This design was run with modified .lib files in place of the original ASAP7 PDK's. Gate delays, capacitances and power were changed (see the excerpt below), so these are not the results of the original ASAP7. The PDK's .lef, .gds and wire RC files are unchanged.

## src/rtl/application_selector_lcd_pkg.sv

```systemverilog
// application_selector_lcd_pkg: shared state encoding, timing defaults and FIFO entry layout
package application_selector_lcd_pkg;
  localparam logic [1:0] SEEK       = 2'd0;
  localparam logic [1:0] WAIT_FRAME = 2'd1;
  localparam logic [1:0] RUN        = 2'd2;
  localparam int DEF_H_SYNC     = 1;
  localparam int DEF_H_BACK     = 48;
  localparam int DEF_H_ACTIVE   = 2400;
  localparam int DEF_H_FRONT    = 40;
  localparam int DEF_V_SYNC     = 1;
  localparam int DEF_V_BACK     = 31;
  localparam int DEF_V_ACTIVE   = 480;
  localparam int DEF_V_FRONT    = 13;
  localparam int DEF_FIFO_DEPTH = 16;
  typedef struct packed {
    logic       eop;
    logic       sop;
    logic [7:0] data;
  } fifo_entry_t;
  function automatic int h_total(input int s, input int b, input int a, input int f);
    return s + b + a + f;
  endfunction
  function automatic int v_total(input int s, input int b, input int a, input int f);
    return s + b + a + f;
  endfunction
endpackage

```

## src/rtl/application_selector_lcd_byte_fifo.sv

```systemverilog
// application_selector_lcd_byte_fifo: show-ahead sync FIFO with flush
module application_selector_lcd_byte_fifo #(
  parameter int WIDTH = 10,
  parameter int DEPTH = 16
) (
  input  logic             clk,
  input  logic             reset,
  input  logic             push,
  input  logic             pop,
  input  logic             flush,
  input  logic [WIDTH-1:0] wdata,
  output logic [WIDTH-1:0] rdata,
  output logic             full,
  output logic             empty
);
  localparam int AW = $clog2(DEPTH);
  logic [WIDTH-1:0] mem [DEPTH];
  logic [AW-1:0] wr_ptr, rd_ptr;
  logic [AW:0] count;
  logic do_push, do_pop;
  assign full    = count == (AW+1)'(DEPTH);
  assign empty   = count == '0;
  assign do_push = push && !full && !flush;
  assign do_pop  = pop && !empty && !flush;
  assign rdata   = mem[rd_ptr];
  always_ff @(posedge clk)
    if (do_push) mem[wr_ptr] <= wdata;
  always_ff @(posedge clk) begin
    if (reset || flush) begin
      wr_ptr <= '0;
      rd_ptr <= '0;
      count  <= '0;
    end else begin
      if (do_push) wr_ptr <= wr_ptr + 1'b1;
      if (do_pop) rd_ptr <= rd_ptr + 1'b1;
      count <= count + (AW+1)'(do_push) - (AW+1)'(do_pop);
    end
  end
endmodule

```

## src/rtl/application_selector_lcd_serial_rgb_driver.sv

```systemverilog
// application_selector_lcd_serial_rgb_driver: Avalon-ST byte stream to serial-RGB panel timing
module application_selector_lcd_serial_rgb_driver
  import application_selector_lcd_pkg::*;
#(
  parameter int H_SYNC     = DEF_H_SYNC,
  parameter int H_BACK     = DEF_H_BACK,
  parameter int H_ACTIVE   = DEF_H_ACTIVE,
  parameter int H_FRONT    = DEF_H_FRONT,
  parameter int V_SYNC     = DEF_V_SYNC,
  parameter int V_BACK     = DEF_V_BACK,
  parameter int V_ACTIVE   = DEF_V_ACTIVE,
  parameter int V_FRONT    = DEF_V_FRONT,
  parameter int FIFO_DEPTH = DEF_FIFO_DEPTH
) (
  input  logic       clk,
  input  logic       reset,
  output logic       in_ready,
  input  logic       in_valid,
  input  logic [7:0] in_data,
  input  logic       in_startofpacket,
  input  logic       in_endofpacket,
  input  logic       in_empty,
  output logic       lcd_hsync_n,
  output logic       lcd_vsync_n,
  output logic       lcd_den,
  output logic [7:0] lcd_data,
  output logic       frame_done,
  output logic       sync_lost
);
  localparam int H_TOTAL = h_total(H_SYNC, H_BACK, H_ACTIVE, H_FRONT);
  localparam int V_TOTAL = v_total(V_SYNC, V_BACK, V_ACTIVE, V_FRONT);
  localparam int HW = $clog2(H_TOTAL);
  localparam int VW = $clog2(V_TOTAL);
  localparam logic [HW-1:0] H_FIRST = HW'(H_SYNC + H_BACK);
  localparam logic [HW-1:0] H_LAST  = HW'(H_SYNC + H_BACK + H_ACTIVE - 1);
  localparam logic [VW-1:0] V_FIRST = VW'(V_SYNC + V_BACK);
  localparam logic [VW-1:0] V_LAST  = VW'(V_SYNC + V_BACK + V_ACTIVE - 1);
  logic [HW-1:0] h_cnt;
  logic [VW-1:0] v_cnt;
  logic [1:0] state;
  logic active, first, last, check, err, done;
  logic push, pop, full, empty;
  logic unused;
  fifo_entry_t head, wdata;
  assign unused   = in_empty;
  assign active   = h_cnt >= H_FIRST && h_cnt <= H_LAST && v_cnt >= V_FIRST && v_cnt <= V_LAST;
  assign first    = h_cnt == H_FIRST && v_cnt == V_FIRST;
  assign last     = h_cnt == H_LAST && v_cnt == V_LAST;
  assign in_ready = state == SEEK || !full;
  assign push     = in_valid && in_ready && (state != SEEK || in_startofpacket);
  assign wdata    = '{eop: in_endofpacket, sop: in_startofpacket, data: in_data};
  // Every cycle that should consume a byte is checked for underflow and packet alignment
  assign check    = (state == RUN && active) || (state == WAIT_FRAME && first && !empty);
  assign err      = check && (empty || (head.sop && !first) || (head.eop != last));
  assign done     = check && !err && last;
  assign pop      = check && !empty;
  application_selector_lcd_byte_fifo #(.WIDTH(10), .DEPTH(FIFO_DEPTH)) u_fifo (
    .clk   (clk),
    .reset (reset),
    .push  (push),
    .pop   (pop),
    .flush (err),
    .wdata (wdata),
    .rdata (head),
    .full  (full),
    .empty (empty)
  );
  always_ff @(posedge clk) begin
    if (reset) begin
      h_cnt       <= '0;
      v_cnt       <= '0;
      state       <= SEEK;
      lcd_hsync_n <= 1'b1;
      lcd_vsync_n <= 1'b1;
      lcd_den     <= 1'b0;
      lcd_data    <= 8'h00;
      frame_done  <= 1'b0;
      sync_lost   <= 1'b0;
    end else begin
      h_cnt <= h_cnt == HW'(H_TOTAL - 1) ? '0 : h_cnt + 1'b1;
      if (h_cnt == HW'(H_TOTAL - 1)) v_cnt <= v_cnt == VW'(V_TOTAL - 1) ? '0 : v_cnt + 1'b1;
      state <= err ? SEEK :
               done ? WAIT_FRAME :
               (state == SEEK && push) ? WAIT_FRAME :
               (state == WAIT_FRAME && pop) ? RUN : state;
      lcd_hsync_n <= !(h_cnt < HW'(H_SYNC));
      lcd_vsync_n <= !(v_cnt < VW'(V_SYNC));
      lcd_den     <= active;
      lcd_data    <= pop ? head.data : 8'h00;
      frame_done  <= done;
      sync_lost   <= err;
    end
  end
endmodule

```

## config.mk

```make
export PLATFORM = asap7
export DESIGN_NAME = application_selector_lcd_serial_rgb_driver
export DESIGN_NICKNAME = d
export VERILOG_FILES = /design/src/rtl/application_selector_lcd_pkg.sv /design/src/rtl/application_selector_lcd_byte_fifo.sv /design/src/rtl/application_selector_lcd_serial_rgb_driver.sv
export SDC_FILE = /design/constraint.sdc
export NUM_CORES = 1
export LEC_CHECK = 0
export ABC_AREA = 1
export BC_NLDM_LIB_FILES = /design/modified/asap7sc7p5t_AO_RVT_FF_nldm_211120.lib /design/modified/asap7sc7p5t_INVBUF_RVT_FF_nldm_220122.lib /design/modified/asap7sc7p5t_OA_RVT_FF_nldm_211120.lib /design/modified/asap7sc7p5t_SIMPLE_RVT_FF_nldm_211120.lib /design/modified/asap7sc7p5t_SEQ_RVT_FF_nldm_220123.lib
export BUFFER_PORTS_ARGS = -buffer_cell BUFx2_ASAP7_75t_R
export CAP_MARGIN = 20
export CORE_MARGIN = 1
export CORE_UTILIZATION = 50
export CORNER = BC
export CTS_CLUSTER_DIAMETER = 20
export DETAILED_ROUTE_END_ITERATION = 16
export PLACE_DENSITY_LB_ADDON = 0.08
export RECOVER_POWER = 100
export SYNTH_ARGS = -nofsm -noshare
export SYNTH_HDL_FRONTEND = slang
export SYNTH_SLANG_ARGS = --single-unit
```

## constraint.sdc

```tcl
# times in ps, capacitances in fF
create_clock -name clk -period 440 [get_ports clk]
set_input_delay 88 -clock clk [delete_from_list [all_inputs] [get_ports clk]]
set_output_delay 88 -clock clk [all_outputs]
set_load 5 [all_outputs]
```

## asap7_excerpts/config.mk

```make
# Excerpt of asap7/config.mk
# A value set with ?= is a default, which the design's own settings replace.
export DONT_USE_CELLS          = *x1p*_ASAP7* *xp*_ASAP7*
export DONT_USE_CELLS          += SDF* ICG*
export MIN_ROUTING_LAYER       ?= M2
export MIN_CLK_ROUTING_LAYER   ?= M4
export MAX_ROUTING_LAYER       ?= M7
```

## asap7_excerpts/tech.lef

```lef
# Excerpt of asap7/lef/asap7_tech_1x_201209.lef
LAYER M1
  TYPE ROUTING ;
  DIRECTION VERTICAL ;
  PITCH 0.036 ;
  WIDTH 0.018 ;
END M1
LAYER M2
  TYPE ROUTING ;
  DIRECTION HORIZONTAL ;
  WIDTH 0.018 ;
  PITCH 0.045 0.036 ;
END M2
LAYER M3
  TYPE ROUTING ;
  DIRECTION VERTICAL ;
  PITCH 0.036 ;
  WIDTH 0.018 ;
END M3
LAYER M4
  TYPE ROUTING ;
  DIRECTION HORIZONTAL ;
  PITCH 0.048 ;
  WIDTH 0.024 ;
END M4
LAYER M5
  TYPE ROUTING ;
  DIRECTION VERTICAL ;
  PITCH 0.048 ;
  WIDTH 0.024 ;
END M5
LAYER M6
  TYPE ROUTING ;
  DIRECTION HORIZONTAL ;
  PITCH 0.064 ;
  WIDTH 0.032 ;
END M6
LAYER M7
  TYPE ROUTING ;
  DIRECTION VERTICAL ;
  PITCH 0.064 ;
  WIDTH 0.032 ;
  TYPE ROUTING ;
  DIRECTION VERTICAL ;
END M7
# Excerpt of asap7/lef/asap7sc7p5t_28_R_1x_220121a.lef
SITE asap7sc7p5t
  CLASS CORE ;
  SIZE 0.054 BY 0.270 ;
END asap7sc7p5t
```

## asap7_excerpts/setRC.tcl

```tcl
# Excerpt of asap7/setRC.tcl
# Resistance in kohm and capacitance in fF, per um of wire. Final timing uses extracted values instead.
set_layer_rc -layer M2 -resistance 4.62311E-02 -capacitance 1.84542E-01
set_layer_rc -layer M3 -resistance 3.63251E-02 -capacitance 1.53955E-01
set_layer_rc -layer M4 -resistance 2.03083E-02 -capacitance 1.89434E-01
set_layer_rc -layer M5 -resistance 1.93005E-02 -capacitance 1.71593E-01
set_layer_rc -layer M6 -resistance 1.18619E-02 -capacitance 1.76146E-01
set_layer_rc -layer M7 -resistance 1.25311E-02 -capacitance 1.47030E-01
set_wire_rc -signal -resistance 3.23151E-02 -capacitance 1.73323E-01
set_wire_rc -clock -resistance 5.13971E-02 -capacitance 1.44549E-01
```

## asap7_excerpts/modified/cells.lib

```liberty
/* modified .lib: these are not the original PDK's values */
/* Excerpt of the modified library that the flow read. It holds, for a selection of cell families,
   the type with the most total area after synthesis (run 1). Some cells of the worst setup path
   after layout (run 1) are included. Delay tables are given for some arcs of that path, cut to the
   rows and columns near its slews and loads. Of an arc's conditions, only those that set its delay
   on the path are kept. The other tables are samples, cut to their first index points. All files
   have the units and conditions of the first. Other cells, attributes and tables are omitted. */
/* /design/modified/asap7sc7p5t_AO_RVT_FF_nldm_211120.lib (modified) */
library (asap7sc7p5t_AO_RVT_FF_nldm_211120) {
  delay_model : table_lookup;
  capacitive_load_unit (1,ff);
  leakage_power_unit : "1pW";
  time_unit : "1ps";
  voltage_unit : "1V";
  nom_voltage : 0.77;
  lu_table_template (delay_template_7x7_x1) {
    variable_1 : input_net_transition;
    variable_2 : total_output_net_capacitance;
  }
  power_lut_template (power_template_7x7_x1) {
    variable_1 : input_transition_time;
    variable_2 : total_output_net_capacitance;
  }
  cell (AO21x1_ASAP7_75t_R) {
    area : 0.08748;
    leakage_power () {
      value : 41.8277;
    }
    pin (Y) {
      direction : output;
      function : "(A1 * A2) + (B)";
      max_capacitance : 46.08;
      timing () {
        related_pin : "B";
        timing_sense : positive_unate;
        timing_type : combinational;
        when : "(!A1 * A2)";
        cell_rise (delay_template_7x7_x1) {
          index_1 ("20, 40");
          index_2 ("0.72, 1.44");
          values ( \
            "12.2789, 14.1711", \
            "14.7795, 16.68" \
          );
        }
      }
      internal_power () {
        related_pin : "B";
        when : "(!A1 * !A2)";
        rise_power (power_template_7x7_x1) {
          index_1 ("5, 10");
          index_2 ("0.72, 1.44, 2.88");
          values ( \
            "0.123317, 0.129119, 0.13415", \
            "0.117396, 0.12217, 0.127377" \
          );
        }
      }
    }
    pin (A1) {
      direction : input;
      capacitance : 0.843211;
    }
    pin (A2) {
      direction : input;
      capacitance : 0.862475;
    }
    pin (B) {
      direction : input;
      capacitance : 0.86287;
    }
  }
  cell (AOI21x1_ASAP7_75t_R) {
    area : 0.11664;
    pin (Y) {
      direction : output;
      function : "(!A1 * !B) + (!A2 * !B)";
      max_capacitance : 23.04;
      timing () {
        related_pin : "A2";
        timing_sense : negative_unate;
        timing_type : combinational;
        cell_fall (delay_template_7x7_x1) {
          index_1 ("20, 40, 80");
          index_2 ("0.72, 1.44, 2.88");
          values ( \
            "7.26616, 8.84127, 11.711", \
            "8.82429, 10.8075, 14.1441", \
            "10.7189, 13.2755, 17.5509" \
          );
        }
      }
    }
    pin (A1) {
      direction : input;
      capacitance : 1.68611;
    }
    pin (A2) {
      direction : input;
      capacitance : 1.48209;
    }
    pin (B) {
      direction : input;
      capacitance : 1.6886;
    }
  }
}
/* /design/modified/asap7sc7p5t_INVBUF_RVT_FF_nldm_220122.lib (modified) */
library (asap7sc7p5t_INVBUF_RVT_FF_nldm_211120) {
  lu_table_template (delay_template_7x7_x1) {
    variable_1 : input_net_transition;
    variable_2 : total_output_net_capacitance;
  }
  cell (BUFx2_ASAP7_75t_R) {
    area : 0.0729;
    leakage_power () {
      value : 54.7965;
    }
    pin (Y) {
      direction : output;
      function : "A";
      max_capacitance : 92.16;
    }
    pin (A) {
      direction : input;
      capacitance : 0.807859;
    }
  }
  cell (BUFx3_ASAP7_75t_R) {
    area : 0.08748;
    pin (Y) {
      direction : output;
      function : "A";
      max_capacitance : 92.16;
      timing () {
        related_pin : "A";
        timing_sense : positive_unate;
        timing_type : combinational;
        cell_fall (delay_template_7x7_x1) {
          index_1 ("5, 10, 20");
          index_2 ("11.52, 23.04, 46.08, 92.16");
          values ( \
            "19.5958, 27.9459, 44.411, 77.2545", \
            "21.0772, 29.4399, 45.9124, 78.751", \
            "23.9277, 32.2837, 48.7388, 81.5907" \
          );
        }
      }
    }
    pin (A) {
      direction : input;
      capacitance : 0.970918;
    }
  }
  cell (INVx1_ASAP7_75t_R) {
    area : 0.04374;
    leakage_power () {
      value : 12.7203;
    }
    pin (Y) {
      direction : output;
      function : "!A";
      max_capacitance : 46.08;
    }
    pin (A) {
      direction : input;
      capacitance : 0.806785;
    }
  }
  cell (INVx2_ASAP7_75t_R) {
    area : 0.05832;
    pin (Y) {
      direction : output;
      function : "!A";
      max_capacitance : 92.16;
      timing () {
        related_pin : "A";
        timing_sense : negative_unate;
        timing_type : combinational;
        cell_fall (delay_template_7x7_x1) {
          index_1 ("20, 40, 80, 160");
          index_2 ("11.52, 23.04, 46.08");
          values ( \
            "21.2204, 34.7062, 61.5495", \
            "27.2543, 41.2617, 67.9894", \
            "35.7097, 53.3624, 81.0472", \
            "45.9797, 69.7314, 105.529" \
          );
        }
      }
    }
    pin (A) {
      direction : input;
      capacitance : 1.55813;
    }
  }
}
/* /design/modified/asap7sc7p5t_OA_RVT_FF_nldm_211120.lib (modified) */
library (asap7sc7p5t_OA_RVT_FF_nldm_211120) {
  lu_table_template (delay_template_7x7_x1) {
    variable_1 : input_net_transition;
    variable_2 : total_output_net_capacitance;
  }
  cell (OA21x2_ASAP7_75t_R) {
    area : 0.10206;
    leakage_power () {
      value : 67.484;
    }
    pin (Y) {
      direction : output;
      function : "(A1 * B) + (A2 * B)";
      max_capacitance : 92.16;
      timing () {
        related_pin : "A1";
        timing_sense : positive_unate;
        timing_type : combinational;
        cell_rise (delay_template_7x7_x1) {
          index_1 ("5, 10");
          index_2 ("1.44, 2.88");
          values ( \
            "16.5691, 19.25", \
            "18.1173, 20.7988" \
          );
        }
      }
    }
    pin (A1) {
      direction : input;
      capacitance : 0.884251;
    }
    pin (A2) {
      direction : input;
      capacitance : 0.927341;
    }
    pin (B) {
      direction : input;
      capacitance : 0.909939;
    }
  }
}
/* /design/modified/asap7sc7p5t_SIMPLE_RVT_FF_nldm_211120.lib (modified) */
library (asap7sc7p5t_SIMPLE_RVT_FF_nldm_250407) {
  lu_table_template (delay_template_7x7) {
    variable_1 : input_net_transition;
    variable_2 : total_output_net_capacitance;
  }
  power_lut_template (power_template_7x7) {
    variable_1 : input_transition_time;
    variable_2 : total_output_net_capacitance;
  }
  cell (AND3x1_ASAP7_75t_R) {
    area : 0.08748;
    cell_leakage_power : 27.7274;
    leakage_power () {
      value : 27.7274;
    }
    pin (Y) {
      direction : output;
      function : "(A * B * C)";
      max_capacitance : 46.08;
      timing () {
        related_pin : "A";
        timing_sense : positive_unate;
        timing_type : combinational;
        cell_rise (delay_template_7x7) {
          index_1 ("5, 10");
          index_2 ("0.72, 1.44");
          values ( \
            "17.9585, 20.8772", \
            "19.3902, 22.2927" \
          );
        }
      }
    }
    pin (A) {
      direction : input;
      capacitance : 0.783986;
    }
    pin (B) {
      direction : input;
      capacitance : 0.734936;
    }
    pin (C) {
      direction : input;
      capacitance : 0.7745;
    }
  }
  cell (FAx1_ASAP7_75t_R) {
    area : 0.20412;
    cell_leakage_power : 68.3521;
    leakage_power () {
      value : 68.3521;
    }
    pin (CON) {
      direction : output;
      function : "(!A * !B) + (!A * !CI) + (!B * !CI)";
      max_capacitance : 46.08;
      timing () {
        related_pin : "A";
        timing_sense : negative_unate;
        timing_type : combinational;
        cell_rise (delay_template_7x7) {
          index_1 ("5, 10, 20");
          index_2 ("0.72, 1.44");
          values ( \
            "14.1866, 18.0043", \
            "15.5544, 19.3849", \
            "18.0566, 21.8869" \
          );
        }
      }
    }
    pin (SN) {
      direction : output;
      function : "(A * B * !CI) + (A * !B * CI) + (!A * B * CI) + (!A * !B * !CI)";
      max_capacitance : 46.08;
    }
    pin (A) {
      direction : input;
      capacitance : 1.94112;
    }
    pin (B) {
      direction : input;
      capacitance : 2.12988;
    }
    pin (CI) {
      direction : input;
      capacitance : 1.56873;
    }
  }
  cell (NAND2x1_ASAP7_75t_R) {
    area : 0.08748;
    cell_leakage_power : 40.8928;
    leakage_power () {
      value : 40.8928;
    }
    pin (Y) {
      direction : output;
      function : "(!A) + (!B)";
      max_capacitance : 46.08;
      timing () {
        related_pin : "A";
        timing_sense : negative_unate;
        timing_type : combinational;
        cell_rise (delay_template_7x7) {
          index_1 ("10, 20, 40");
          index_2 ("1.44, 2.88, 5.76");
          values ( \
            "13.1194, 17.6258, 26.4509", \
            "16.8945, 21.5786, 30.4197", \
            "22.5085, 28.6117, 38.5135" \
          );
        }
      }
    }
    pin (A) {
      direction : input;
      capacitance : 1.21925;
    }
    pin (B) {
      direction : input;
      capacitance : 1.22102;
    }
  }
  cell (NOR2x1_ASAP7_75t_R) {
    area : 0.08748;
    cell_leakage_power : 20.1841;
    leakage_power () {
      value : 20.1841;
    }
    pin (Y) {
      direction : output;
      function : "(!A * !B)";
      max_capacitance : 46.08;
      timing () {
        related_pin : "B";
        timing_sense : negative_unate;
        timing_type : combinational;
        cell_rise (delay_template_7x7) {
          index_1 ("80, 160");
          index_2 ("0.72, 1.44, 2.88");
          values ( \
            "18.094, 23.9683, 33.5141", \
            "23.2899, 30.9177, 43.259" \
          );
        }
      }
      internal_power () {
        related_pin : "B";
        rise_power (power_template_7x7) {
          index_1 ("5, 10, 20");
          index_2 ("0.72, 1.44, 2.88");
          values ( \
            "0.541983, 0.554508, 0.564582", \
            "0.528057, 0.538444, 0.552133", \
            "0.525596, 0.530866, 0.539596" \
          );
        }
      }
    }
    pin (A) {
      direction : input;
      capacitance : 1.49253;
    }
    pin (B) {
      direction : input;
      capacitance : 1.51274;
    }
  }
  cell (OR5x1_ASAP7_75t_R) {
    area : 0.11664;
    cell_leakage_power : 24.8057;
    leakage_power () {
      value : 24.8057;
    }
    pin (Y) {
      direction : output;
      function : "(A) + (B) + (C) + (D) + (E)";
      max_capacitance : 46.08;
      timing () {
        related_pin : "A";
        timing_sense : positive_unate;
        timing_type : combinational;
        cell_rise (delay_template_7x7) {
          index_1 ("5, 10");
          index_2 ("0.72, 1.44, 2.88");
          values ( \
            "19.3295, 22.7831, 29.0502", \
            "21.7789, 25.2319, 31.5141" \
          );
        }
      }
    }
    pin (A) {
      direction : input;
      capacitance : 0.686481;
    }
    pin (B) {
      direction : input;
      capacitance : 0.632198;
    }
    pin (C) {
      direction : input;
      capacitance : 0.629774;
    }
    pin (D) {
      direction : input;
      capacitance : 0.630265;
    }
    pin (E) {
      direction : input;
      capacitance : 0.679595;
    }
  }
  cell (XOR2x2_ASAP7_75t_R) {
    area : 0.16038;
    cell_leakage_power : 85.1688;
    leakage_power () {
      value : 85.1688;
    }
    pin (Y) {
      direction : output;
      function : "(A * !B) + (!A * B)";
      max_capacitance : 92.16;
      timing () {
        related_pin : "A";
        timing_sense : non_unate;
        timing_type : combinational;
        cell_rise (delay_template_7x7) {
          index_1 ("5, 10, 20");
          index_2 ("1.44, 2.88");
          values ( \
            "22.0626, 24.5318", \
            "23.4641, 25.9372", \
            "25.9014, 28.3766" \
          );
        }
      }
    }
    pin (A) {
      direction : input;
      capacitance : 1.06553;
    }
    pin (B) {
      direction : input;
      capacitance : 1.15746;
    }
  }
}
/* /design/modified/asap7sc7p5t_SEQ_RVT_FF_nldm_220123.lib (modified) */
library (asap7sc7p5t_SEQ_RVT_FF_nldm_220123) {
  lu_table_template (delay_template_7x7) {
    variable_1 : input_net_transition;
    variable_2 : total_output_net_capacitance;
  }
  power_lut_template (passive_power_template_7x1) {
    variable_1 : input_transition_time;
  }
  cell (DFFHQNx1_ASAP7_75t_R) {
    area : 0.2916;
    leakage_power () {
      value : 57.2652;
    }
    pin (QN) {
      direction : output;
      function : "IQN";
      max_capacitance : 46.08;
    }
    pin (CLK) {
      direction : input;
      capacitance : 0.490689;
      internal_power () {
        when : "(!D * !QN)";
        fall_power (passive_power_template_7x1) {
          index_1 ("5, 10, 20");
          values ( \
            "1.02191, 1.01366, 1.00632" \
          );
        }
      }
    }
    pin (D) {
      direction : input;
      capacitance : 0.584069;
    }
    ff (IQN,IQNN) {
      clocked_on : "CLK";
      next_state : "!D";
    }
  }
  cell (DFFHQNx2_ASAP7_75t_R) {
    area : 0.30618;
    pin (QN) {
      direction : output;
      function : "IQN";
      max_capacitance : 92.16;
      timing () {
        related_pin : "CLK";
        timing_sense : non_unate;
        timing_type : rising_edge;
        cell_rise (delay_template_7x7) {
          index_1 ("10, 20");
          index_2 ("2.88, 5.76, 11.52, 23.04");
          values ( \
            "46.135, 52.4845, 62.6964, 79.9202", \
            "48.8, 55.1238, 65.3247, 82.5588" \
          );
        }
      }
    }
    pin (CLK) {
      direction : input;
      capacitance : 0.490641;
    }
    pin (D) {
      direction : input;
      capacitance : 0.58426;
    }
    ff (IQN,IQNN) {
      clocked_on : "CLK";
      next_state : "!D";
    }
  }
}
```

The following results are with the modified .lib, not the original.
* Cells and area after synthesis (run 1), for the excerpt's cell types *
cells by type
  cell                           number  area of all instances (um2)
  DFFHQNx1                       214     62.402
  AO21x1                         305     26.681
  NOR2x1                         184     16.096
  NAND2x1                        62      5.424
  AOI21x1                        37      4.316
  AND3x1                         49      4.287
  BUFx2                          49      3.572
  INVx1                          79      3.455
  OA21x2                         28      2.858
  XOR2x2                         7       1.123
  FAx1                           1       0.204
  BUFx3                          2       0.175
  INVx2                          2       0.117
  OR5x1                          1       0.117
  types not in the excerpt (25)  138     17.598
  all cells                      1158    148.424

* Cell delays on the worst setup path of the routed design (run 1) *
Loads are pin plus wire capacitance. Wire resistance can move a delay away from a plain table lookup.

start of the path
  kind = reg-to-reg
  launch clock arrival = 66.4 ps

arcs
  cell      arc        transitions   wire delay to the input (ps)  input slew (ps)  fanout  load capacitance (fF)  cell delay (ps)
  DFFHQNx2  CLK to QN  rise to rise  0.0                           12.1             3       7.97                   56.6
  BUFx6f    A to Y     rise to rise  0.8                           37.9             44      50.62                  22.9
  NAND2x1   B to Y     rise to fall  30.6                          105.1            1       1.44                   17.7
  NAND2x1   A to Y     fall to rise  0.2                           28.3             1       1.82                   20.6
  AOI21x1   A1 to Y    rise to fall  0.2                           23.2             2       3.58                   15.0
  NAND2x1   B to Y     fall to rise  0.7                           30.2             1       1.29                   16.4
  NAND2x1   B to Y     rise to fall  0.1                           19.9             1       1.39                   11.2
  NAND2x1   A to Y     fall to rise  0.1                           14.4             4       4.73                   24.8
  AO21x1    A2 to Y    rise to rise  0.4                           39.5             3       3.19                   22.7
  AOI21x1   A2 to Y    rise to fall  0.3                           20.3             2       2.51                   10.9
  BUFx3     A to Y     fall to fall  0.2                           17.1             23      30.55                  31.1
  NAND3x1   A to Y     fall to rise  10.0                          62.7             3       4.21                   38.3
  INVx2     A to Y     rise to fall  0.6                           51.3             18      24.58                  40.9
  NOR2x1    B to Y     fall to rise  12.3                          84.0             1       0.92                   20.0
  AO21x1    B to Y     rise to rise  0.1                           26.7             1       0.65                   12.9

at the end point
  data arrival time = 484.9 ps
  data required time = 498.0 ps
  setup slack = 13.1 ps

The following results are with the modified .lib, not the original.
==> metrics.yaml, run 1 <==
run_status:
  outcome: "complete, no violations"
place:
  placement.cell_area_um2: 148.8
  io_buffers: 26
  place_hpwl_um: 1737
  gp_congestion: 0.5307
floorplanning:
  die_w_um: 19.23
  dieArea_um2: 369.8
  io-pin-count: 28
  fp.coreArea_um2: 292.1
  start_util: 0.5081
  die_h_um: 19.23
  row_count: 63
clock_tree:
  tritoncts: "done"
  htreeDepth: 1
  cts.path.max_buffers: 3
  ctsHoldBuffers: 0
  cts_made_buffers: 20
  clk_latency_ps: 69
  cts_setup_buffers: 0
  root_buffer: "BUFx4"
  cts_resized: 0
  clock-sinks: 214
  clk_pin_slew_ps: 13
min_path:
  worstHoldStart: "reset"
  whs_path_depth: 2
  hp-class: "primary input to flip-flop"
synth:
  ys_seq_elements: 214
  netlist_area_um2: 148.4
  avgSynthCellArea_um2: 0.1282
  synth-main-ff-cell: "DFFHQNx1"
  synthCells: 1158
  ys_seq_area_frac: 0.4204
  async_flop_share: 0
  ys_types: 39
  syn_nets: 1173
  synth_warnings: 1
worst_setup_path:
  critPathKind: "flip-flop to flip-flop"
  worstSetupEndpoint: "u_fifo.mem[3][3]"
  cp.required_ps: 498
  crit_chain: "BUFx6f, NAND2x1, NAND2x1, AOI21x1, NAND2x1, NAND2x1, NAND2x1, AO21x1, AOI21x1, BUFx3, NAND3x1, INVx2, NOR2x1, AO21x1"
  reg2reg_slack_ps: 13
  crit_path_start_kind: "flip-flop"
  crit_slowest_cell: "DFFHQNx2"
  critPathMaxStageDelay_ps: 57
  r2r_cells: 14
  worst-path-buf-inv: 3
  cp.depth: 14
  cp_common_cell: "NAND2x1"
  critical_path.max_fanout: 44
  r2r_end: "u_fifo.mem[3][3]"
  worst_ep_arrival_time_ps: 485
  critPathCaptureType: "flip-flop"
  critPathTopFamily: "simple AND/OR/NAND/NOR gates"
power:
  combPwrFrac: 0.114
  power_leakage_nw: 45.66
  totalPowerFinal_mw: 2.085
  p_clk_frac: 0.300
  swShare: 0.2053
  ir_worst_vdd_uv: 5018
  internal_power_mw: 1.657
  switching_power_mw: 0.4280
  p_per_area_nw_per_um2: 13680
  seqPwrFrac: 0.586
cells_and_area:
  layout_common_cells: "306 x AO21x1, 213 x DFFHQNx1, 185 x NOR2x1"
  final_common_cell: "AO21x1"
  diodes: 0
  final_area_um2: 152.4
  area_growth_pct: 2.692
  fill_cells: 1557
  layout-drive-gt1-share: 0.1631
  nets: 1161
global_routing:
  grt_overflow: 0
  grt_pass1_wl_um: 4193
  grt_max_degree: 45
  grt_use_total: 0.08709
  grt_pass1_vias: 8415
detailed_routing:
  wl_um: 2630
  drc: 0
  ant_nets: 0
  dr.pass1.iters: 5
  dr.first_iter.drc_count: 198
  wire_per_inst_um: 2.047
  vias_per_cell: 7.082
  dr_total_vias: 9100
timing:
  finalMaxSlewViolations: 0
  worst_slew_pin_slew_ps: 155.7
  setup-violations-final: 0
  fmaxAchievable_mhz: 2342
  finalCritPeriodShare: 0.9702
  hold_viol_final: 0
  tns_ps: 0
  min_period_ps: 426.9
  relSlewSlack: 0.5134
  finalClockSkew_ps: 6.630
  hold_ws_ps: 38.47
  rsz0062_at_grt: "no"
run:
  maxCapViolations: 0
==> worst min-delay path by stage <==
stage                     slack (ps)        to
after floorplan                   39  v_cnt[7]
after global placement            41  v_cnt[7]
after detailed placement          41  v_cnt[7]
after CTS                         37  v_cnt[1]
after global routing              37  v_cnt[1]
final                             38  v_cnt[1]
==> through the flow <==
step           setup WS [ps]    util  std cells
5_1_grt                7.765  0.5218       1285
6_report               13.10  0.5218       1285
3_5_place_dp           41.30  0.5093       1250
3_3_place_gp           39.86  0.5093       1250
2_1_floorplan          58.43       -       1158
4_1_cts                41.66  0.5262       1285
==> registers in the layout, indices dropped and copies added (netlist names), 2 cells and up, named ones only <==
| name | count |
|---|---|
| state | 2 |
| u_fifo.count | 5 |
| v_cnt | 10 |
| u_fifo.mem | 160 |
| u_fifo.rd_ptr | 4 |
| u_fifo.wr_ptr | 4 |
| lcd_data | 8 |
| h_cnt | 12 |
==> power groups by stage <==
stage | Sequential [mW] | Clock, mW | Combinational [mW]
2_1_floorplan | 1.25 | 0 | 0.222
3_3_place_gp | 1.26 | 0 | 0.239
3_5_place_dp | 1.26 | 0 | 0.240
4_1_cts | 1.22 | 0.632 | 0.241
5_1_grt | 1.22 | 0.655 | 0.248
6_report | 1.22 | 0.626 | 0.237
==> routing by layer <==
metal / wire (µm) / up-vias / GRT usage
M1: - / 3805 / -
M2: 1147 / 4976 / 0.2075
M3: 1299 / 275 / 0.1845
M4: 141 / 44 / 0.01602
M5: 42 / 0 / 0.01317
M6: 0 / 0 / 0
M7: 0 / - / 0
==> logic make-up (layout without fill, tap and decap cells) <==
| logic type | count (synthesis) | in the layout | share of synthesized area |
|---|---|---|---|
| AO/OA/AOI/OAI | 398 | 398 | 0.2544 |
| flip-flops | 214 | 214 | 0.4204 |
| AND/OR/NAND/NOR | 378 | 378 | 0.2444 |
| buffers and inverters | 159 | 160 | 0.07073 |
| adder cells (fa/ha/maj) | 1 | 1 | 0.001375 |
| XOR/XNOR | 8 | 8 | 0.008644 |
==> cells in the mapped netlist (all sizes together), types with 2 or more instances <==
cell	count	area [µm²]
AO21	309	27.09
DFFHQN	214	62.40
NOR2	189	16.83
INV	87	4.039
BUF	72	6.459
NAND2	68	6.299
AND3	59	6.328
AND2	41	3.645
AOI21	37	4.316
OA21	28	2.858
NAND3	12	2.187
OA22	8	1.166
XOR2	7	1.123
AOI211	5	0.8748
OAI21	4	0.4666
AND4	3	0.3062
OA211	3	0.3499
AND5	2	0.2333
AOI22	2	0.2916
==> layout make-up <==
type / count / area (µm²) / area share
Inverter: 87 / 3.951 / 0.02592
Tap cell: 126 / 3.674 / 0.02411
Timing Repair Buffer: 38 / 3.091 / 0.02028
Sequential cell: 214 / 62.42 / 0.4095
Clock buffer: 29 / 4.622 / 0.03032
Clock inverter: 6 / 0.2916 / 0.001913
Multi-Input combinational cell: 785 / 74.37 / 0.4879
(Power assumes the default switching activity.)
==> run 2, diff against run 1 <==
--- a/config.mk
+++ b/config.mk
@@ -18,4 +18,6 @@
 export RECOVER_POWER = 100
 export SYNTH_ARGS = -nofsm -noshare
 export SYNTH_HDL_FRONTEND = slang
+export SYNTH_HIERARCHICAL = 1
+export SYNTH_MINIMUM_KEEP_SIZE = 0
 export SYNTH_SLANG_ARGS = --single-unit
==> constraint.sdc (replaced) <==
# times in ps, capacitances in fF
create_clock -name clk -period 375 [get_ports clk]
set_input_delay 75 -clock clk [delete_from_list [all_inputs] [get_ports clk]]
set_output_delay 75 -clock clk [all_outputs]
set_load 5 [all_outputs]
The following results are with the modified .lib, not the original.
==> run 2 against run 1 <==
  * First-iteration DRC count fell by 1.0%
  * Sequential cell count did not move
  * The run now ends with setup timing unresolved
  * Hold slack got worse by 17 ps
  * Global-route usage rose by 2.3 points
  * Combinational power rose to 2.6 times the previous value
  * Worst setup slack got worse by 52 ps
  * Critical path type unchanged
  * Critical endpoint is now u_fifo/count[3]
  * Cell count rose by 17%
==> metrics.yaml, run 2 <==
run_status:
  outcome: "finished with violations"
  violations: "setup timing"
worst_setup_path:
  worst-path-buf-inv: 3  # unchanged
  crit_slowest_cell: "DFFHQNx2"
  critPathMaxStageDelay_ps: 55  # about the same
  critPathKind: "flip-flop to flip-flop"
  cp.required_ps: 435  # -63 ps
  critPathCaptureType: "flip-flop"
  critical_path.max_fanout: 11  # -75%
  crit_chain: "BUFx6f, BUFx3, AO21x1, AO21x1, AOI21x1, OAI21x1, NAND2x1, NAND3x1, AOI21x1, NOR2x2, INVx2, NAND2x1, AOI21x1, XOR2x2, NAND2x1, FAx1, NOR2x1, NOR2x1, OAI21x1, AOI21x1"
  critPathTopFamily: "simple AND/OR/NAND/NOR gates"
  crit_path_start_kind: "flip-flop"
  r2r_end: "u_fifo/count[3]"
  r2r_cells: 20  # +6
  worst_ep_arrival_time_ps: 474  # -11 ps
  cp_common_cell: "AOI21x1"
  reg2reg_slack_ps: -39  # -52 ps
synth:
  yosysTopAreaCellShare: 0.3389  # -0.08156
  synth-main-ff-cell: "DFFHQNx1"
  ys_seq_elements: 214  # unchanged
  ys_seq_area_frac: 0.3389  # -0.08156
  synth_most_common_cell: "DFFHQNx1"
  avgSynthCellArea_um2: 0.1540  # +20%
  synthCells: 1196  # +3.3%
  synthTopCellsByCount: "214 x DFFHQNx1, 179 x OAI21x1, 161 x AO31x2"
  syn_nets: 1211  # +3.2%
  synth_warnings: 33  # +32
  ys_top_cells_by_area: "DFFHQNx1 34%, AO31x2 20%, OAI21x1 11%, AO21x1 7.0%, AOI21x1 3.6%"
  async_flop_share: 0  # unchanged
  netlist_area_um2: 184.1  # +24%
  ys_types: 40  # +2.6%
  synth.largest_area_cell: "DFFHQNx1"
global_routing:
  grt_overflow: 0  # unchanged
  grt_pass1_vias: 10780  # +28%
  grt_max_degree: 26  # -42%
  grt_use_total: 0.1105  # +0.02338
  grt_pass1_wl_um: 6289  # +50%
floorplanning:
  dieArea_um2: 449.0  # +21%
  io-pin-count: 28  # unchanged
  row_count: 70  # +11%
  die_h_um: 21.19  # +10%
  fp.coreArea_um2: 361.3  # +24%
  die_w_um: 21.19  # +10%
  start_util: 0.5097  # +0.001550
timing:
  worst_slack_ps: -39.33  # -52.43 ps
  finalMaxSlewViolations: 0  # unchanged
  finalClockSkew_ps: 6.396  # -0.2335 ps
  worst_slew_pin_slew_ps: 233.1  # +77.35 ps
  hold_viol_final: 0  # unchanged
  setup-violations-final: 165  # +165
  relSlewSlack: 0.2717  # -0.2417
  fmaxAchievable_mhz: 2414  # +3.0%
  min_period_ps: 414.3  # -12.57 ps
  rsz0062_at_grt: "yes"
  finalCritPeriodShare: 1.105  # +0.1346
cells_and_area:
  diodes: 0  # unchanged
  fill_cells: 1804  # +16%
  final_cells: 1499  # +17%
  area_growth_pct: 13.21
  nets: 1361  # +17%
  utilization: 0.5770  # +0.05523
  largest_register: "u_fifo/mem"
  final_common_cell: "DFFHQNx1"
  layout-drive-gt1-share: 0.4003  # +0.2372
  layout_common_cells: "212 x DFFHQNx1, 179 x OAI21x1, 161 x AO31x2"
  largest_reg_flops: 160  # unchanged
  largest_registers: "u_fifo/mem: 160 flops, h_cnt: 12 flops, v_cnt: 10 flops"
clock_tree:
  cts_made_buffers: 20  # unchanged
  clk_latency_ps: 71  # about the same
  clock-sinks: 214  # unchanged
  htreeDepth: 1  # unchanged
  root_buffer: "BUFx4"
  cts.path.max_buffers: 3  # unchanged
  tritoncts: "done"
  clk_pin_slew_ps: 13  # about the same
detailed_routing:
  ant_nets: 0  # unchanged
  m2_length_um: 1817  # +58%
  m4RoutedLength_um: 291  # +110%
  dr_wl_m3_um: 1964  # +51%
  vias_per_cell: 7.947  # +12%
  wire_per_inst_um: 2.758  # +35%
  wl_um: 4134  # +57%
  dr.first_iter.drc_count: 196  # -1.0%
  dr_total_vias: 11910  # +31%
  dr.pass1.iters: 4  # -1
  drc: 0  # unchanged
place:
  dp.cells: 1430  # +14%
  place_hpwl_um: 2795  # +61%
  gp_congestion: 0.5812  # +9.5%
  io_buffers: 26  # unchanged
min_path:
  min_to: "v_cnt[1]"
  whs_path_depth: 2  # unchanged
  worstHoldStart: "reset"
  hp-class: "primary input to flip-flop"
power:
  ir_worst_vdd_uv: 4621  # -7.9%
  p_per_area_nw_per_um2: 13490  # -1.4%
  power_leakage_nw: 72.72  # +59%
run:
  maxCapViolations: 0  # unchanged
## run 2: changes by cell type after synthesis, sizes merged, moves of 3 or more
cell	previous run	this run
AND2	41	28
AND3	59	43
AO21	309	148
AO31	1	161
AOI21	37	57
BUF	72	102
INV	87	74
NAND3	12	30
NOR2	189	39
OA22	8	0
OAI21	4	179
XOR2	7	4
## run 2: routing by layer
metal,vias to the layer above,GRT usage,part of all wire
M7,-,0,0
M6,0,0,0
M5,0,0.01478,0.015
M4,62,0.02134,0.070
M3,508,0.2167,0.48
M2,6793,0.2832,0.44
M1,4549,-,-
## run 2: through the flow
stage | total power, mW | setup WS (ps) | hold WS [ps] | cell area (µm²) | TNS (ps)
final | 2.811 | -39.33 | 21.31 | 208.5 | -1607
after global routing | 2.867 | -58.27 | 17.57 | 208.5 | -3652
after CTS | 2.816 | -36.42 | 19.34 | 208.3 | -898.8
after detailed placement | 2.094 | -38.97 | 47.15 | 198.0 | -2745
after global placement | 2.092 | -36.33 | 46.87 | 198.0 | -2454
after floorplan | 2.023 | -71.61 | 43.84 | 184.9 | -233.1
## run 2: worst register-to-register path: stages (launching register included)
cell and delay [ps]:
DFFHQNx2 55, BUFx6f 22, BUFx3 18, AO21x1 13, AO21x1 16, AOI21x1 11, OAI21x1 12, NAND2x1 21
NAND3x1 17, AOI21x1 19, NOR2x2 18, INVx2 13, NAND2x1 12, AOI21x1 13, XOR2x2 28, NAND2x1 10
FAx1 32, NOR2x1 30, NOR2x1 23, OAI21x1 13, AOI21x1 10
## run 2: worst max-delay path by stage
stage / slack [ps] / from / to / cells past startpoint
after floorplan: -72 / flip-flop / u_fifo/count[3] / 23
after global placement: -36 / flip-flop / u_fifo/count[3] / 21
after detailed placement: -39 / flip-flop / u_fifo/count[4] / 21
after CTS: -36 / flip-flop / u_fifo/count[4] / 20
after global routing: -58 / flip-flop / u_fifo/count[3] / 20
final: -39 / flip-flop / u_fifo/count[3] / 20
## run 2: cells by family (layout without fill, tap and decap cells)
family | after synthesis | count (layout) | synth area share
AO/OA/AOI/OAI | 581 | 581 | 0.4459
AND/OR/NAND/NOR | 220 | 220 | 0.1405
flip-flops | 214 | 214 | 0.3389
buffers and inverters | 176 | 339 | 0.07015
XOR/XNOR | 4 | 4 | 0.003484
adder cells (fa/ha/maj) | 1 | 1 | 0.001108
## run 2: report_power, final
| part | internal [mW] | leakage (nW) | total [mW] | switching, mW |
|---|---|---|---|---|
| clock network | 0.399 | 2.35 | 0.710 | 0.311 |
| registers | 1.41 | 11.3 | 1.49 | 0.0793 |
| logic | 0.283 | 59.0 | 0.616 | 0.333 |
| total | 2.09 | 72.7 | 2.81 | 0.723 |
## run 2: area by class of cell
class	count	area [µm²]	area share
repair buffers	230	25.08	0.1203
clock inverters	7	0.3353	0.001609
flip-flops and latches	214	62.43	0.2995
inverters	74	3.455	0.01657
multi-input cells	806	108.8	0.5220
well taps	140	4.082	0.01958
clock buffers	28	4.272	0.02049
## run 2: timing repair
item,4_1_cts,5_1_grt
setup buffers,22,2
cloned,9,0
hold endpoints to repair,0,0
pin swaps,2,8
setup endpoints to repair,159,168
resized for setup,50,2
hold buffers,0,0
==> run 3, diff against run 2 <==
--- a/config.mk
+++ b/config.mk
@@ -18,6 +18,4 @@
 export RECOVER_POWER = 100
 export SYNTH_ARGS = -nofsm -noshare
 export SYNTH_HDL_FRONTEND = slang
-export SYNTH_HIERARCHICAL = 1
-export SYNTH_MINIMUM_KEEP_SIZE = 0
 export SYNTH_SLANG_ARGS = --single-unit
The following results are with the modified .lib, not the original.
==> run 3 against run 2 <==
  * The run now ends clean
  * Utilization decreased by 4.5 points
  * Worst setup slack improved by 49 ps
  * Fmax up 13%
  * Non-clock buffer count shrank 172
  * Clock skew is 1.0 ps lower
  * Design area down 25%
  * Wire length decreased by 32%
  * Global-route usage down 1.8 points
  * Sequential power decreased by 4%
  * Critical path depth is 7 lower
  * Via count is 21% lower
==> metrics.yaml, run 3 (synthesis gave the netlist of run 1 again) <==
run_status:
  outcome: "complete, no violations"
min_path:
  hp-class: "primary input to flip-flop"
detailed_routing:
  drc: 0  # unchanged
  dr.pass1.iters: 3  # -1
  ant_nets: 0  # unchanged
  vias_per_cell: 7.195  # -9.5%
  wl_um: 2822  # -32%
  dr_total_vias: 9375  # -21%
  dr.first_iter.drc_count: 203  # +3.6%
  wire_per_inst_um: 2.166  # -21%
clock_tree:
  root_buffer: "BUFx4"
  tritoncts: "done"
  clk_pin_slew_ps: 12  # about the same
  cts_made_buffers: 20  # unchanged
  clock-sinks: 214  # unchanged
  ctsHoldBuffers: 0  # unchanged
  htreeDepth: 1  # unchanged
  cts.path.max_buffers: 3  # unchanged
  clk_latency_ps: 67  # -3 ps
timing:
  finalMaxSlewViolations: 0  # unchanged
  setup-violations-final: 0  # -100%
  finalClockSkew_ps: 5.350  # -1.046 ps
  finalCritPeriodShare: 0.9754  # -0.1295
  rsz0062_at_grt: "no"
  fmaxAchievable_mhz: 2734  # +13%
  worst_slew_pin_slew_ps: 84.76  # -148.3 ps
  hold_viol_final: 0  # unchanged
  min_period_ps: 365.8  # -48.55 ps
  tns_ps: 0  # +1607 ps
  relSlewSlack: 0.7351  # +0.4634
  hold_ws_ps: 28.21  # +6.895 ps
cells_and_area:
  final_cells: 1303  # -13%
  final_common_cell: "AO21x1"
  largest_registers: "u_fifo.mem: 160 flops, h_cnt: 12 flops, v_cnt: 10 flops"
  diodes: 0  # unchanged
  layout_common_cells: "305 x AO21x1, 210 x DFFHQNx1, 184 x NOR2x1"
  utilization: 0.5325  # -0.04454
  nets: 1181  # -13%
  largest_reg_flops: 160  # unchanged
  layout-drive-gt1-share: 0.1844  # -0.2159
  largest_register: "u_fifo.mem"
  area_growth_pct: 4.794
floorplanning:
  io-pin-count: 28  # unchanged
  dieArea_um2: 369.8  # -18%
  die_w_um: 19.23  # -9.3%
  row_count: 63  # -10%
  die_h_um: 19.23  # -9.3%
  fp.coreArea_um2: 292.1  # -19%
  start_util: 0.5081  # -0.001550
power:
  totalPowerFinal_mw: 2.440  # -13%
  ir_worst_vdd_uv: 4397  # -4.9%
  power_leakage_nw: 47.86  # -34%
  p_per_area_nw_per_um2: 15690  # +16%
worst_setup_path:
  critical_path.max_fanout: 23  # +12
  cp.required_ps: 436  # about the same
  critPathMaxStageDelay_ps: 57  # +2 ps
  critPathCaptureType: "flip-flop"
  critPathKind: "flip-flop to flip-flop"
  cp_common_cell: "NAND2x1"
  crit_path_start_kind: "flip-flop"
  crit_slowest_cell: "DFFHQNx2"
  crit_chain: "BUFx6f, NAND2x1, AOI21x1, NAND2x1, NAND2x1, NAND2x1, NAND2x2, AO21x2, AOI21x1, BUFx6f, AND3x4, NOR2x1, AO21x1"
  worst_ep_arrival_time_ps: 427  # -47 ps
place:
  place_hpwl_um: 1824  # -35%
  gp_congestion: 0.5432  # -6.5%
  io_buffers: 26  # unchanged
  dp.cells: 1267  # -11%
global_routing:
  grt_overflow: 0  # unchanged
  grt_pass1_wl_um: 4363  # -31%
  grt_pass1_vias: 8460  # -22%
  grt_max_degree: 37  # +42%
  grt_use_total: 0.09253  # -0.01794
run:
  maxCapViolations: 0  # unchanged
## run 3: area by class of cell
cell class / count / area (µm²)
Fill cell: 1575 / 136.6
Tap cell: 126 / 3.674
Inverter: 87 / 4.068
Timing Repair Buffer: 58 / 5.176
Multi-Input combinational cell: 785 / 75.45
Clock inverter: 2 / 0.08748
Sequential cell: 214 / 62.46
Clock buffer: 31 / 4.622
## run 3: final timing paths
| path | slack, ps | start | endpoint | cells after the start |
|---|---|---|---|---|
| setup / recovery | 9 | flip-flop | u_fifo.mem[14][3] | 13 |
| hold / removal | 28 | reset | v_cnt[1] | 2 |
| setup reg to reg | 9 | flip-flop | u_fifo.mem[14][3] | 13 |
| hold reg to reg | 41 | v_cnt[7] | v_cnt[7] | 1 |
## run 3: routing by layer
layer  global-route usage  routed length (µm)  vias up
M1                      -                   -     3844
M2                 0.2311                1252     5187
M3                 0.1893                1354      304
M4                0.01495                 166       40
M5                0.01295                  48        0
M6                      0                   0        0
M7                      0                   0        -
## run 3: through the flow
step	instance area, µm²	setup slack (ps)
2_1_floorplan	148.6	2.857
3_3_place_gp	150.7	12.96
3_5_place_dp	150.7	12.37
4_1_cts	155.4	13.86
5_1_grt	155.5	1.799
6_report	155.5	9.220
## run 3: timing repair
action | in CTS | in global routing
hold endpoints to repair | 0 | 0
gates resized for setup | 0 | 3
setup buffers | 0 | 3
setup endpoints to repair | 0 | 20
## run 3: report_power, final
group	switching, mW	internal [mW]	leakage, nW	total (mW)
Sequential	0.0639	1.37	11.4	1.43
Clock	0.294	0.424	2.49	0.718
Combinational	0.143	0.147	34.0	0.290
Total	0.500	1.94	47.9	2.44
## run 3: worst max-delay path, delay by kind of cell (launching register included)
family          cells  cell delay [ps]
flops               1               57
buf+inv             2               52
compound gates      4               66
simple gates        7              152
